**src/rtl/matrix_add_scheduler.sv**
```systemverilog
// Round-robin scheduler sharing one 4x4 matrix-add engine between two
// requesters. Grants in IDLE, pulses eng_start, waits for eng_done with a
// timeout, then returns a single-cycle response to the granted requester.
module matrix_add_scheduler #(
  parameter int TIMEOUT = 64
) (
  input  logic        clk,
  input  logic        rst_n,
  input  logic [1:0]  req,
  output logic        eng_start,
  output logic        eng_sel,
  input  logic        eng_done,
  output logic [1:0]  rsp_valid,
  output logic        rsp_err,
  output logic        busy,
  output logic        stray_err,
  output logic [15:0] op_cnt
);

  typedef enum logic [1:0] {
    IDLE  = 2'd0,
    START = 2'd1,
    WAIT  = 2'd2,
    RESP  = 2'd3
  } state_t;

  // The wait counter holds the number of cycles since eng_start was raised,
  // so the abort lands exactly TIMEOUT cycles after the start pulse.
  localparam logic [7:0] WLIM = 8'(TIMEOUT - 1);

  state_t     state;
  state_t     state_nx;
  logic [7:0] wcnt;
  logic [7:0] wcnt_nx;
  logic       sel_nx;
  logic       err_nx;
  logic       last_grant;

  // Next-state, grant and timeout decisions.
  always_comb begin
    state_nx = state;
    wcnt_nx  = wcnt;
    sel_nx   = eng_sel;
    err_nx   = 1'b0;
    case (state)
      IDLE: begin
        if (|req) begin
          state_nx = START;
          wcnt_nx  = 8'd0;
          // Contention goes to whoever did not win last; otherwise the lone requester.
          sel_nx   = (req == 2'b11) ? ~last_grant : req[1];
        end
      end
      START: begin
        state_nx = WAIT;
        wcnt_nx  = wcnt + 8'd1;
      end
      WAIT: begin
        wcnt_nx = wcnt + 8'd1;
        // Completion is checked first so a done on the final cycle is not an error.
        if (eng_done) begin
          state_nx = RESP;
        end else if (wcnt == WLIM) begin
          state_nx = RESP;
          err_nx   = 1'b1;
        end
      end
      RESP: begin
        state_nx = IDLE;
      end
      default: begin
        state_nx = IDLE;
      end
    endcase
  end

  // State register plus registered outputs derived from the next state.
  always_ff @(posedge clk or negedge rst_n) begin
    if (!rst_n) begin
      state     <= IDLE;
      wcnt      <= 8'd0;
      eng_sel   <= 1'b0;
      eng_start <= 1'b0;
      busy      <= 1'b0;
      rsp_valid <= 2'b00;
      rsp_err   <= 1'b0;
    end else begin
      state     <= state_nx;
      wcnt      <= wcnt_nx;
      eng_sel   <= sel_nx;
      eng_start <= (state_nx == START);
      busy      <= (state_nx != IDLE);
      rsp_valid <= (state_nx == RESP) ? (eng_sel ? 2'b10 : 2'b01) : 2'b00;
      rsp_err   <= (state_nx == RESP) && err_nx;
    end
  end

  // Bookkeeping done while the response is on the wire: fairness and success count.
  always_ff @(posedge clk or negedge rst_n) begin
    if (!rst_n) begin
      last_grant <= 1'b1;
      op_cnt     <= 16'd0;
    end else if (state == RESP) begin
      last_grant <= eng_sel;
      if (!rsp_err) begin
        op_cnt <= op_cnt + 16'd1;
      end
    end
  end

  // Sticky flag for engine completions that arrive when nothing is waiting.
  always_ff @(posedge clk or negedge rst_n) begin
    if (!rst_n) begin
      stray_err <= 1'b0;
    end else if (eng_done && (state != WAIT)) begin
      stray_err <= 1'b1;
    end
  end

endmodule

```
**config.mk**
```make
export PLATFORM = ihp-sg13g2
export DESIGN_NAME = matrix_add_scheduler
export DESIGN_NICKNAME = d
export VERILOG_FILES = /design/src/rtl/matrix_add_scheduler.sv
export SDC_FILE = /design/constraint.sdc
export NUM_CORES = 1
export LEC_CHECK = 0
export ABC_AREA = 1
export BUFFER_PORTS_ARGS = -buffer_cell sg13g2_buf_4
export CAP_MARGIN = 15
export CORE_UTILIZATION = 55
export DETAILED_ROUTE_END_ITERATION = 7
export GPL_ROUTABILITY_DRIVEN = 0
export PLACE_DENSITY = 0.81
export SLEW_MARGIN = 20
export SYNTH_ARGS = -nofsm -noshare
export SYNTH_HDL_FRONTEND = slang
export SYNTH_SLANG_ARGS = --single-unit
```
**constraint.sdc**
```tcl
create_clock -name clk -period 3.65 [get_ports clk]
set_input_delay 0.73 -clock clk [delete_from_list [all_inputs] [get_ports clk]]
set_output_delay 0.73 -clock clk [all_outputs]
set_load 0.005 [all_outputs]
```
==> flow_metrics.env, run 1 <==
export IMPL_run_status="finished clean"
export IMPL_critical_path_depth=8
export IMPL_post_route_min_period_ns=1.606
export IMPL_yosys_cell_count_top_type="sg13g2_dfrbpq_1"
export IMPL_timing_final_crit_share_pct=44.00
export IMPL_dr_wl_metal4_microns=150
export IMPL_count_of_max_cap_constraint_violations=0
export IMPL_cp_max_fo=8
export IMPL_area_growth_pct=20.72
export IMPL_worst_path_buf_inv=2
export IMPL_critPathKind="in -> reg"
export IMPL_grt_ovfl_total=0
export IMPL_netlist_top_cells_count="34 x sg13g2_dfrbpq_1, 22 x sg13g2_inv_1, 21 x sg13g2_nor2_1"
export IMPL_drt_first_pass_iters=4
export IMPL_net_count_after_synthesis=148
export IMPL_max_clock_path_buffers=2
export IMPL_synth_warning_count=1
export IMPL_synth_top_area_share_pct=63.62
export IMPL_synth_cell_area_sq_mm=0.002618
export IMPL_worstHoldPathCells=1
export IMPL_end_kind="flip-flop"
export IMPL_critical_path_top_delay_family="simple AND/OR/NAND/NOR gates"
export IMPL_post_synth_main_area_contributors="sg13g2_dfrbpq_1 64%, sg13g2_nor2_1 5.8%, sg13g2_inv_1 4.6%, sg13g2_xnor2_1 4.4%, sg13g2_nor3_2 3.1%"
export IMPL_tap_cells=0
export IMPL_antenna_diode_count=0
export IMPL_power_density_cell_area_mw_per_mm2=313.9
export IMPL_synth_top_area_cell="sg13g2_dfrbpq_1"
export IMPL_placeableCoreArea_sq_mm=0.004411
export IMPL_initial_core_util_pct=59.36
export IMPL_metal3WireLength_microns=1685
export IMPL_h_tree_depth=3
export IMPL_critical_path_startpoint_type="input port"
export IMPL_post_synthesis_cell_type_count=18
export IMPL_largest_stage_delay_on_the_critical_path_ns=0.20
export IMPL_dp_final_hpwl_microns=3223
export IMPL_first_pass_grt_wire_length_microns=6768
export IMPL_clock_skew_ns=0.003812
export IMPL_cell_row_count=17
export IMPL_list_of_cells_traversed_by_the_critical_path="buf_4 -> o21ai_1 -> inv_1 -> nor2_1 -> nor2_1 -> and2_1 -> o21ai_1 -> a21oi_1"
export IMPL_vias_per_cell=5.711
export IMPL_primary_flip_flop_cell_chosen_by_synthesis_mapping="sg13g2_dfrbpq_1"
export IMPL_ff2ff_path_depth=9
export IMPL_worstPathRequired_ns=3.77
export IMPL_num_vias=1085
export IMPL_initialDrtViolationCount=81
export IMPL_design_final_nets=191
export IMPL_grt_total_usage_pct=5.837
export IMPL_design_portCount=28
export IMPL_detail_route_wirelength_metal2_microns=2230
export IMPL_design_power_total_uw=992.2
export IMPL_antenna_found_initial=0
export IMPL_worst_slew_pin_transition_ns=0.2401
export IMPL_syn_instance_count=143
export IMPL_fanout_violations=0
export IMPL_rsz0062_at_grt="false"
export IMPL_pin_count_of_the_biggest_net_entering_global_routing=9
export IMPL_cts_hold_repair_buffers=0
export IMPL_internal_power_uw=767.9
export IMPL_slew_headroom_pct=90.43
export IMPL_max_vdd_ir_drop_mv=2.269
export IMPL_final_hold_violation_count=0
export IMPL_clock_sinks=34
export IMPL_first_global_vias=1084
export IMPL_post_cts_repair_setup_buffers=0
export IMPL_setup_reg_to_reg_worst_slack_ns=2.15
export IMPL_clkTransAtPathRegs_ns=0.05
export IMPL_seqPwrFrac_pct=67.2
export IMPL_clock_fmax_mhz=622.7
export IMPL_hp_class="reg -> reg"
export IMPL_arrival_ns=1.72
export IMPL_drt_wirelength_per_cell_microns=21.39
export IMPL_pwr_share_clk_pct=13.5
export IMPL_cellLeakagePower_uw=0.09997
export IMPL_timing_hold_ws_ns=0.2883
export IMPL_p_sw_share_pct=22.60
export IMPL_post_cts_resized=0
export IMPL_sequential_to_total_area_share_from_yosys_stat_pct=63.62
export IMPL_routed_wirelength_microns=4065
export IMPL_synthesis_area_per_instance_sq_um=18.31
export IMPL_die_x_microns=104.0
export IMPL_clockRootBuffer="sg13g2_buf_2"
export IMPL_final_core_utilization_pct=71.66
export IMPL_critical_path_slowest_cell="sg13g2_nor2_1"
export IMPL_cts_inserted_buffers=9
export IMPL_power_combinational_fraction_pct=19.3
export IMPL_setup_tns_ns=0
export IMPL_area_of_the_die_sq_mm=0.01082
export IMPL_setup_viol=0
export IMPL_port_buffer_count=27
export IMPL_slew_violations=0
export IMPL_drive_above_1_share_pct=22.63
export IMPL_insertion_delay_ns=0.23
export IMPL_power_net_switching_uw=224.2
export IMPL_synth_ff_latch_count=34
export IMPL_floorplan_die_height_microns=104.0
export IMPL_drtAntennaViolNets=0
export IMPL_cts_tree="built"
export IMPL_detail_route_drc_violations=0
power groups by stage:
stage / combinational (uW) / clock, uW / sequential (uW)
after CTS: 193 / 138 / 667
final: 192 / 134 / 667
after global routing: 214 / 158 / 674
after floorplan: 102 / 0 / 663
after detailed placement: 192 / 0 / 675
after global placement: 183 / 0 / 669
layout by cell type (no fill, tap or decap), types with 6 or more instances in the layout:
| cell | Yosys | routed |
|---|---|---|
| sg13g2_dfrbpq_1 | 34 | 34 |
| sg13g2_buf_2 | 0 | 9 |
| sg13g2_buf_4 | 0 | 27 |
| sg13g2_inv_1 | 22 | 28 |
| sg13g2_nor2b_1 | 6 | 6 |
| sg13g2_o21ai_1 | 6 | 6 |
| sg13g2_nor3_1 | 7 | 7 |
| sg13g2_a21oi_1 | 8 | 8 |
| sg13g2_nand3_1 | 8 | 8 |
| sg13g2_xnor2_1 | 8 | 8 |
| sg13g2_nor2_1 | 21 | 21 |
| sg13g2_nand2_1 | 9 | 9 |
final cells by class:
cell class                 instances  area [sq um]
multi-input combinational         87         832.8
clock buffer                       9         81.65
clock inverter                     6         32.66
sequential                        34          1666
inverter                          22         119.8
timing repair buffer              32         428.2
fill                             191          1250
stage by stage:
stage	worst slack [ns]	instances	area, sq um
after global placement	1.896	175	3046
after detailed placement	1.810	175	3046
after CTS	2.069	190	3161
after global routing	1.955	190	3161
final	2.044	190	3161
after floorplan	2.061	143	2618
sequential cells by signal (all words and copies together) (netlist names):
signal	cells
wcnt	8
state	2
busy	1
eng_start	1
rsp_valid	2
stray_err	1
last_grant	1
eng_sel	1
op_cnt	16
rsp_err	1
layer usage:
metal | track usage [%] | part of all wire [%]
Metal5 | 0 | 0
Metal3 | 8.482 | 41
Metal4 | 0 | 3.7
Metal2 | 15.83 | 55
cell families (layout without fill, tap and decap cells):
family                 after synthesis  count (layout)  synth area share (%)
AND/OR/NAND/NOR                     63              63                 21.48
flip-flops                          34              34                 63.62
XOR/XNOR                             9               9                 4.990
AO/OA/AOI/OAI                       15              15                 5.336
buffers and inverters               22              69                 4.574
final timing paths:
kind / from / end
worst max-delay path: req[0] / wcnt[7]$_DFFE_PN0P_
worst min-delay path: op_cnt[15]$_DFFE_PN0P_ / op_cnt[15]$_DFFE_PN0P_
worst max register to register: state[1]$_DFF_PN0_ / op_cnt[14]$_DFFE_PN0P_
worst min register to register: op_cnt[15]$_DFFE_PN0P_ / op_cnt[15]$_DFFE_PN0P_
max in group asynchronous: rst_n / rsp_valid[1]$_DFF_PN0_
min in group asynchronous: rst_n / op_cnt[8]$_DFFE_PN0P_
Power figures use the tool's default switching activity.
==> run 2: changes to the inputs <==
Settings changed: ABC_AREA 1 to 0, CORE_UTILIZATION 55 to 54, PLACE_DENSITY 0.81 to 0.8.
Clock period 3.65 ns to 1.5 ns, I/O delays scaled along.
==> run 2 against run 1 <==
Compared with the run above: power rose to 2.6 times the previous value; routed wire length rose by 2.5%; hold slack got worse by 0.018 ns; highest routed layer unchanged; die area rose by 3.1%; synthesized area rose by 2.8%; sequential share of layout area fell by 1.8 points; worst setup slack got worse by 1.7 ns; combinational power rose by 150%; clock skew fell by 0.00079 ns; count of clock-buffer cells in the layout did not move.
==> flow_metrics.env, run 2 <==
export IMPL_port_buffer_count=27
export IMPL_sequential_to_total_area_share_from_yosys_stat_pct=61.86
export IMPL_power_net_switching_uw=561.9
export IMPL_layout_cells_most_common="sg13g2_buf_4"
export IMPL_placeableCoreArea_sq_mm=0.004768
export IMPL_worst_slew_pin_transition_ns=0.3983
export IMPL_pwr_share_clk_pct=17.4
export IMPL_dr_max_layer_used="Metal4"
export IMPL_clock_fmax_mhz=859.2
export IMPL_power_combinational_fraction_pct=18.4
export IMPL_post_synth_main_area_contributors="sg13g2_dfrbpq_1 62%, sg13g2_xnor2_1 7.5%, sg13g2_xor2_1 4.9%, sg13g2_nor2_1 3.8%, sg13g2_nand2_1 2.7%"
export IMPL_seq_area_sq_mm=0.001666
export IMPL_first_global_vias=1120
export IMPL_min_from="req[1]"
export IMPL_count_of_max_cap_constraint_violations=0
export IMPL_clkTransAtPathRegs_ns=0.04
export IMPL_pin_count_of_the_biggest_net_entering_global_routing=9
export IMPL_slew_violations=0
export IMPL_worstPathRequired_ns=1.58
export IMPL_drtAntennaViolNets=0
export IMPL_primary_flip_flop_cell_chosen_by_synthesis_mapping="sg13g2_dfrbpq_1"
export IMPL_post_route_min_period_ns=1.164
export IMPL_synthesis_area_per_instance_sq_um=20.24
export IMPL_placed_cell_area_sq_mm=0.003112
export IMPL_run_status="finished clean"
export IMPL_synth_top_area_share_pct=61.86
export IMPL_post_cts_repair_setup_buffers=0
export IMPL_final_core_utilization_pct=68.68
export IMPL_grt_ovfl_total=0
export IMPL_drt_first_pass_iters=4
export IMPL_setup_tns_ns=0
export IMPL_clock_sinks=34
export IMPL_ff2ff_path_depth=4
export IMPL_die_x_microns=105.6
export IMPL_antenna_diode_count=0
export IMPL_num_vias=1037
export IMPL_synth_top_area_cell="sg13g2_dfrbpq_1"
export IMPL_internal_power_uw=2000
export IMPL_setup_reg_to_reg_worst_slack_ns=0.34
export IMPL_worstHoldPathCells=3
export IMPL_net_count_after_synthesis=138
export IMPL_largest_register="op_cnt"
export IMPL_setup_viol=0
export IMPL_netlist_top_cells_count="34 x sg13g2_dfrbpq_1, 14 x sg13g2_nor2_1, 14 x sg13g2_xnor2_1"
export IMPL_detail_route_wirelength_metal2_microns=2489
export IMPL_cellLeakagePower_uw=0.1140
export IMPL_synth_warning_count=1
export IMPL_cell_row_count=18
export IMPL_area_growth_pct=21.63
export IMPL_timing_rr_start="op_cnt[3]$_DFFE_PN0P_"
export IMPL_seqPwrFrac_pct=64.2
export IMPL_hp_class="in -> reg"
export IMPL_clock_skew_ns=0.003018
export IMPL_first_pass_grt_wire_length_microns=7128
export IMPL_grt_total_usage_pct=5.986
export IMPL_max_clock_path_buffers=2
export IMPL_clockRootBuffer="sg13g2_buf_4"
export IMPL_synth_ff_latch_count=34
export IMPL_cts_inserted_buffers=9
export IMPL_post_cts_resized=0
export IMPL_fin_area_sq_mm=0.003275
export IMPL_cp_max_fo=5
export IMPL_multiInputGateArea_sq_um=959.8
export IMPL_end_kind="flip-flop"
export IMPL_largest_reg_flops=16
export IMPL_metal3WireLength_microns=1643
export IMPL_slew_headroom_pct=84.12
export IMPL_drt_wirelength_per_cell_microns=23.02
export IMPL_final_hold_violation_count=0
export IMPL_cts_hold_repair_buffers=0
export IMPL_rsz0062_at_grt="false"
export IMPL_fillers=225
export IMPL_routed_wirelength_microns=4167
export IMPL_design_final_nets=182
export IMPL_arrival_ns=1.25
export IMPL_h_tree_depth=3
export IMPL_design_portCount=28
export IMPL_syn_instance_count=133
export IMPL_p_sw_share_pct=21.93
export IMPL_initialDrtViolationCount=37
export IMPL_drive_above_1_share_pct=21.55
export IMPL_critPathKind="reg -> reg"
export IMPL_fanout_violations=0
export IMPL_floorplan_die_height_microns=105.6
export IMPL_detail_route_drc_violations=0
export IMPL_timing_final_crit_share_pct=77.59
export IMPL_yosys_cell_count_top_type="sg13g2_dfrbpq_1"
export IMPL_most_common_layout_cells="36 x sg13g2_buf_4, 34 x sg13g2_dfrbpq_1, 14 x sg13g2_inv_1, 14 x sg13g2_nor2_1, 14 x sg13g2_xnor2_1"
export IMPL_power_density_cell_area_mw_per_mm2=782.4
export IMPL_dr_wl_metal4_microns=34
export IMPL_critical_path_startpoint_type="flip-flop"
export IMPL_synth_cell_area_sq_mm=0.002693
export IMPL_vias_per_cell=5.729
export IMPL_antenna_found_initial=0
export IMPL_cts_tree="built"
export IMPL_max_vdd_ir_drop_mv=3.315
export IMPL_initial_core_util_pct=56.47
export IMPL_tap_cells=0
export IMPL_post_synthesis_cell_type_count=23
export IMPL_top_regs="op_cnt: 16 flops, wcnt: 8 flops"
export IMPL_timing_hold_ws_ns=0.2708
export IMPL_area_of_the_die_sq_mm=0.01115
export IMPL_dp_final_hpwl_microns=3128
export IMPL_hold_path_endpoint="eng_sel$_DFFE_PN0P_"
export IMPL_rr_endpoint="op_cnt[14]$_DFFE_PN0P_"
export IMPL_insertion_delay_ns=0.22
[run 2: cell count changes after synthesis, sizes merged, moves of 5 or more]
cell,delta
inv,-14
nor2,-8
xor2,+8
nor3,-7
nor4,+7
xnor2,+6
a21oi,-5
[run 2: metal layers]
metal   vias up  track usage [%]
Metal5        -                0
Metal4        0                0
Metal3        6            8.609
Metal2      461            16.33
Metal1      570                -
[run 2: how the worst max path moves through the flow]
| stage | endpoint | from | slack, ns |
|---|---|---|---|
| finish | op_cnt[14]$_DFFE_PN0P_ | op_cnt[3]$_DFFE_PN0P_ | 0.34 |
| global route | op_cnt[10]$_DFFE_PN0P_ | state[1]$_DFF_PN0_ | 0.24 |
| CTS | op_cnt[14]$_DFFE_PN0P_ | op_cnt[3]$_DFFE_PN0P_ | 0.34 |
| detailed placement | wcnt[7]$_DFFE_PN0P_ | req[0] | 0.32 |
| global placement | wcnt[7]$_DFFE_PN0P_ | req[0] | 0.36 |
| floorplan | op_cnt[15]$_DFFE_PN0P_ | op_cnt[3]$_DFFE_PN0P_ | 0.49 |
[run 2: critical path, stage by stage (launching register included)]
cell and delay (ns):
sg13g2_dfrbpq_1 0.24, sg13g2_and4_1 0.20, sg13g2_nand4_1 0.26, sg13g2_nor3_1 0.20, sg13g2_xnor2_1 0.13
[run 2: power groups by stage]
stage,logic (uW),clock network (uW),registers (uW)
finish,472,446,1640
global route,541,500,1660
CTS,484,456,1640
detailed placement,478,0,1660
global placement,463,0,1650
floorplan,272,0,1630
[run 2: metrics by stage]
stage | power (uW) | instances | setup WS (ns)
after floorplan | 1900 | 133 | 0.4891
after global placement | 2109 | 166 | 0.3575
after detailed placement | 2136 | 166 | 0.3155
after CTS | 2584 | 181 | 0.3425
after global routing | 2706 | 181 | 0.2397
final | 2562 | 181 | 0.3361
[run 2: cells by family after synthesis]
group                  after synthesis  synth area share (%)
AND/OR/NAND/NOR                     57                 19.41
flip-flops                          34                 61.86
XOR/XNOR                            23                 12.40
AO/OA/AOI/OAI                       10                 3.841
buffers and inverters                9                 2.493
[run 2: area by class of cell]
cell class / count / area share, %
Clock buffer: 9 / 3.989
Multi-Input combinational cell: 90 / 29.31
Clock inverter: 6 / 0.9972
Timing Repair Buffer: 34 / 13.52
Sequential cell: 34 / 50.86
Inverter: 8 / 1.330
==> run 3: changes to the inputs <==
Settings changed: CORE_UTILIZATION 54 to 49, PLACE_DENSITY 0.8 to 0.76.
Clock period 1.5 ns to 1.05 ns, I/O delays scaled along.
==> run 3 against run 2 <==
Compared with the run above: register-to-register slack worse by 0.29 ns; power is 45% higher; die area is 6.8% higher; critical path type unchanged; critical path depth is 1 higher; final cell count is 7.2% higher; maximum frequency is 16% higher; non-clock buffer count is 13 higher; count of clock-buffer cells in the layout stayed put.
==> flow_metrics.env, run 3 (synthesis gave the netlist of run 2 again) <==
export IMPL_dr_wl_metal4_microns=93
export IMPL_critPathKind="reg -> reg"
export IMPL_final_hold_violation_count=0
export IMPL_design_final_nets=195
export IMPL_worst_slew_pin_transition_ns=0.2294
export IMPL_area_growth_pct=26.55
export IMPL_timing_hold_ws_ns=0.1797
export IMPL_arrival_ns=1.10
export IMPL_largest_register="op_cnt"
export IMPL_grt_ovfl_total=0
export IMPL_design_portCount=28
export IMPL_power_density_cell_area_mw_per_mm2=1089
export IMPL_largest_reg_flops=16
export IMPL_top_regs="op_cnt: 16 flops, wcnt: 8 flops"
export IMPL_vias_per_cell=5.680
export IMPL_grt_total_usage_pct=5.474
export IMPL_finalWorstSetupSlack_ns=0.04633
export IMPL_insertion_delay_ns=0.22
export IMPL_routed_wirelength_microns=4176
export IMPL_drt_first_pass_iters=4
export IMPL_final_core_utilization_pct=64.60
export IMPL_cellLeakagePower_uw=0.1404
export IMPL_post_route_min_period_ns=1.004
export IMPL_slew_violations=0
export IMPL_list_of_cells_traversed_by_the_critical_path="and4_1 -> nand4_1 -> buf_4 -> nor3_1 -> xor2_1"
export IMPL_layout_cells_most_common="sg13g2_buf_4"
export IMPL_h_tree_depth=3
export IMPL_num_vias=1102
export IMPL_rsz0062_at_grt="true"
export IMPL_most_common_layout_cells="38 x sg13g2_buf_4, 34 x sg13g2_dfrbpq_1, 15 x sg13g2_buf_1"
export IMPL_cts_inserted_buffers=9
export IMPL_clock_sinks=34
export IMPL_first_global_vias=1128
export IMPL_area_of_the_die_sq_mm=0.01191
export IMPL_fanout_violations=0
export IMPL_floorplan_die_height_microns=109.1
export IMPL_critical_path_slowest_cell="sg13g2_and4_1"
export IMPL_clock_skew_ns=0.004500
export IMPL_largest_stage_delay_on_the_critical_path_ns=0.19
export IMPL_hp_class="in -> reg"
export IMPL_antenna_found_initial=0
export IMPL_clock_fmax_mhz=996.3
export IMPL_initialDrtViolationCount=51
export IMPL_initial_core_util_pct=51.05
export IMPL_pin_count_of_the_biggest_net_entering_global_routing=9
export IMPL_first_pass_grt_wire_length_microns=6991
export IMPL_die_x_microns=109.1
export IMPL_dp_final_hpwl_microns=3187
export IMPL_metal3WireLength_microns=1639
export IMPL_drive_above_1_share_pct=24.23
export IMPL_count_of_max_cap_constraint_violations=0
export IMPL_critical_path_startpoint_type="flip-flop"
export IMPL_slew_headroom_pct=90.85
export IMPL_end_kind="flip-flop"
export IMPL_dpl_worst_slack_ns=-0.0006313
export IMPL_drtAntennaViolNets=0
export IMPL_cell_row_count=19
export IMPL_cts_tree="built"
export IMPL_cts_hold_repair_buffers=0
export IMPL_drt_wirelength_per_cell_microns=21.53
export IMPL_dr_max_layer_used="Metal4"
export IMPL_setup_tns_ns=0
export IMPL_cp_max_fo=5
export IMPL_critical_path_top_delay_family="simple AND/OR/NAND/NOR gates"
export IMPL_run_status="finished clean"
export IMPL_worstPathRequired_ns=1.14
export IMPL_timing_final_crit_share_pct=95.59
export IMPL_worst_path_buf_inv=1
export IMPL_setup_viol=0
export IMPL_tap_cells=0
export IMPL_max_clock_path_buffers=2
export IMPL_detail_route_drc_violations=0
export IMPL_placeableCoreArea_sq_mm=0.005274
export IMPL_port_buffer_count=27
export IMPL_clkTransAtPathRegs_ns=0.04
export IMPL_detail_route_wirelength_metal2_microns=2443
export IMPL_clockRootBuffer="sg13g2_buf_4"
export IMPL_antenna_diode_count=0
export IMPL_max_vdd_ir_drop_mv=11.93
[run 3: changes by cell type in the layout (fill, tap and decap cells not counted), sizes merged]
cell	before	now
buf	43	56
[run 3: layout make-up]
cell class / count / area [sq um]
Clock buffer: 9 / 130.6
Clock inverter: 6 / 32.66
Fill cell: 252 / 1867
Inverter: 8 / 43.55
Multi-Input combinational cell: 90 / 978.0
Sequential cell: 34 / 1666
Timing Repair Buffer: 47 / 557.0
[run 3: report_power, final]
part,internal [uW],switching [uW]
sequential,2160,116
clock,331,301
combinational,406,395
total,2900,812
[run 3: metrics by stage]
stage                     std cells  cell area (sq um)  total power (uW)
after detailed placement        176               3184              3093
final                           194               3407              3710
after global routing            194               3407              3907
after global placement          176               3184              3062
after floorplan                 133               2693              2714
after CTS                       191               3348              3740
[run 3: layer usage]
metal	GRT usage, %	vias to the layer above
Metal2	15.59	501
Metal5	0	-
Metal1	-	590
Metal4	0	0
Metal3	7.427	11
[run 3: worst reg2reg max path, stage by stage, from the launching register on]
cell             delay, ns
sg13g2_dfrbpq_1       0.18
sg13g2_and4_1         0.19
sg13g2_nand4_1        0.16
sg13g2_buf_4          0.12
sg13g2_nor3_1         0.11
sg13g2_xor2_1         0.12
[run 3: worst paths after layout]
kind / startpoint / endpoint / slack, ns / cells past startpoint
setup / recovery: op_cnt[5]$_DFFE_PN0P_ / op_cnt[10]$_DFFE_PN0P_ / 0.05 / 5
hold / removal: req[1] / eng_sel$_DFFE_PN0P_ / 0.18 / 3
setup reg to reg: op_cnt[5]$_DFFE_PN0P_ / op_cnt[10]$_DFFE_PN0P_ / 0.05 / 5
hold reg to reg: op_cnt[15]$_DFFE_PN0P_ / op_cnt[15]$_DFFE_PN0P_ / 0.28 / 1
max in group asynchronous: rst_n / eng_sel$_DFFE_PN0P_ / 0.56 / 2
min in group asynchronous: rst_n / op_cnt[1]$_DFFE_PN0P_ / 0.20 / 1
[run 3: timing repair]
item | 4_1_cts | 5_1_grt
gates cloned | 0 | 0
pin swaps | 1 | 2
resized for setup | 0 | 5
endpoints found under the setup margin | 2 | 14
setup buffers | 0 | 3
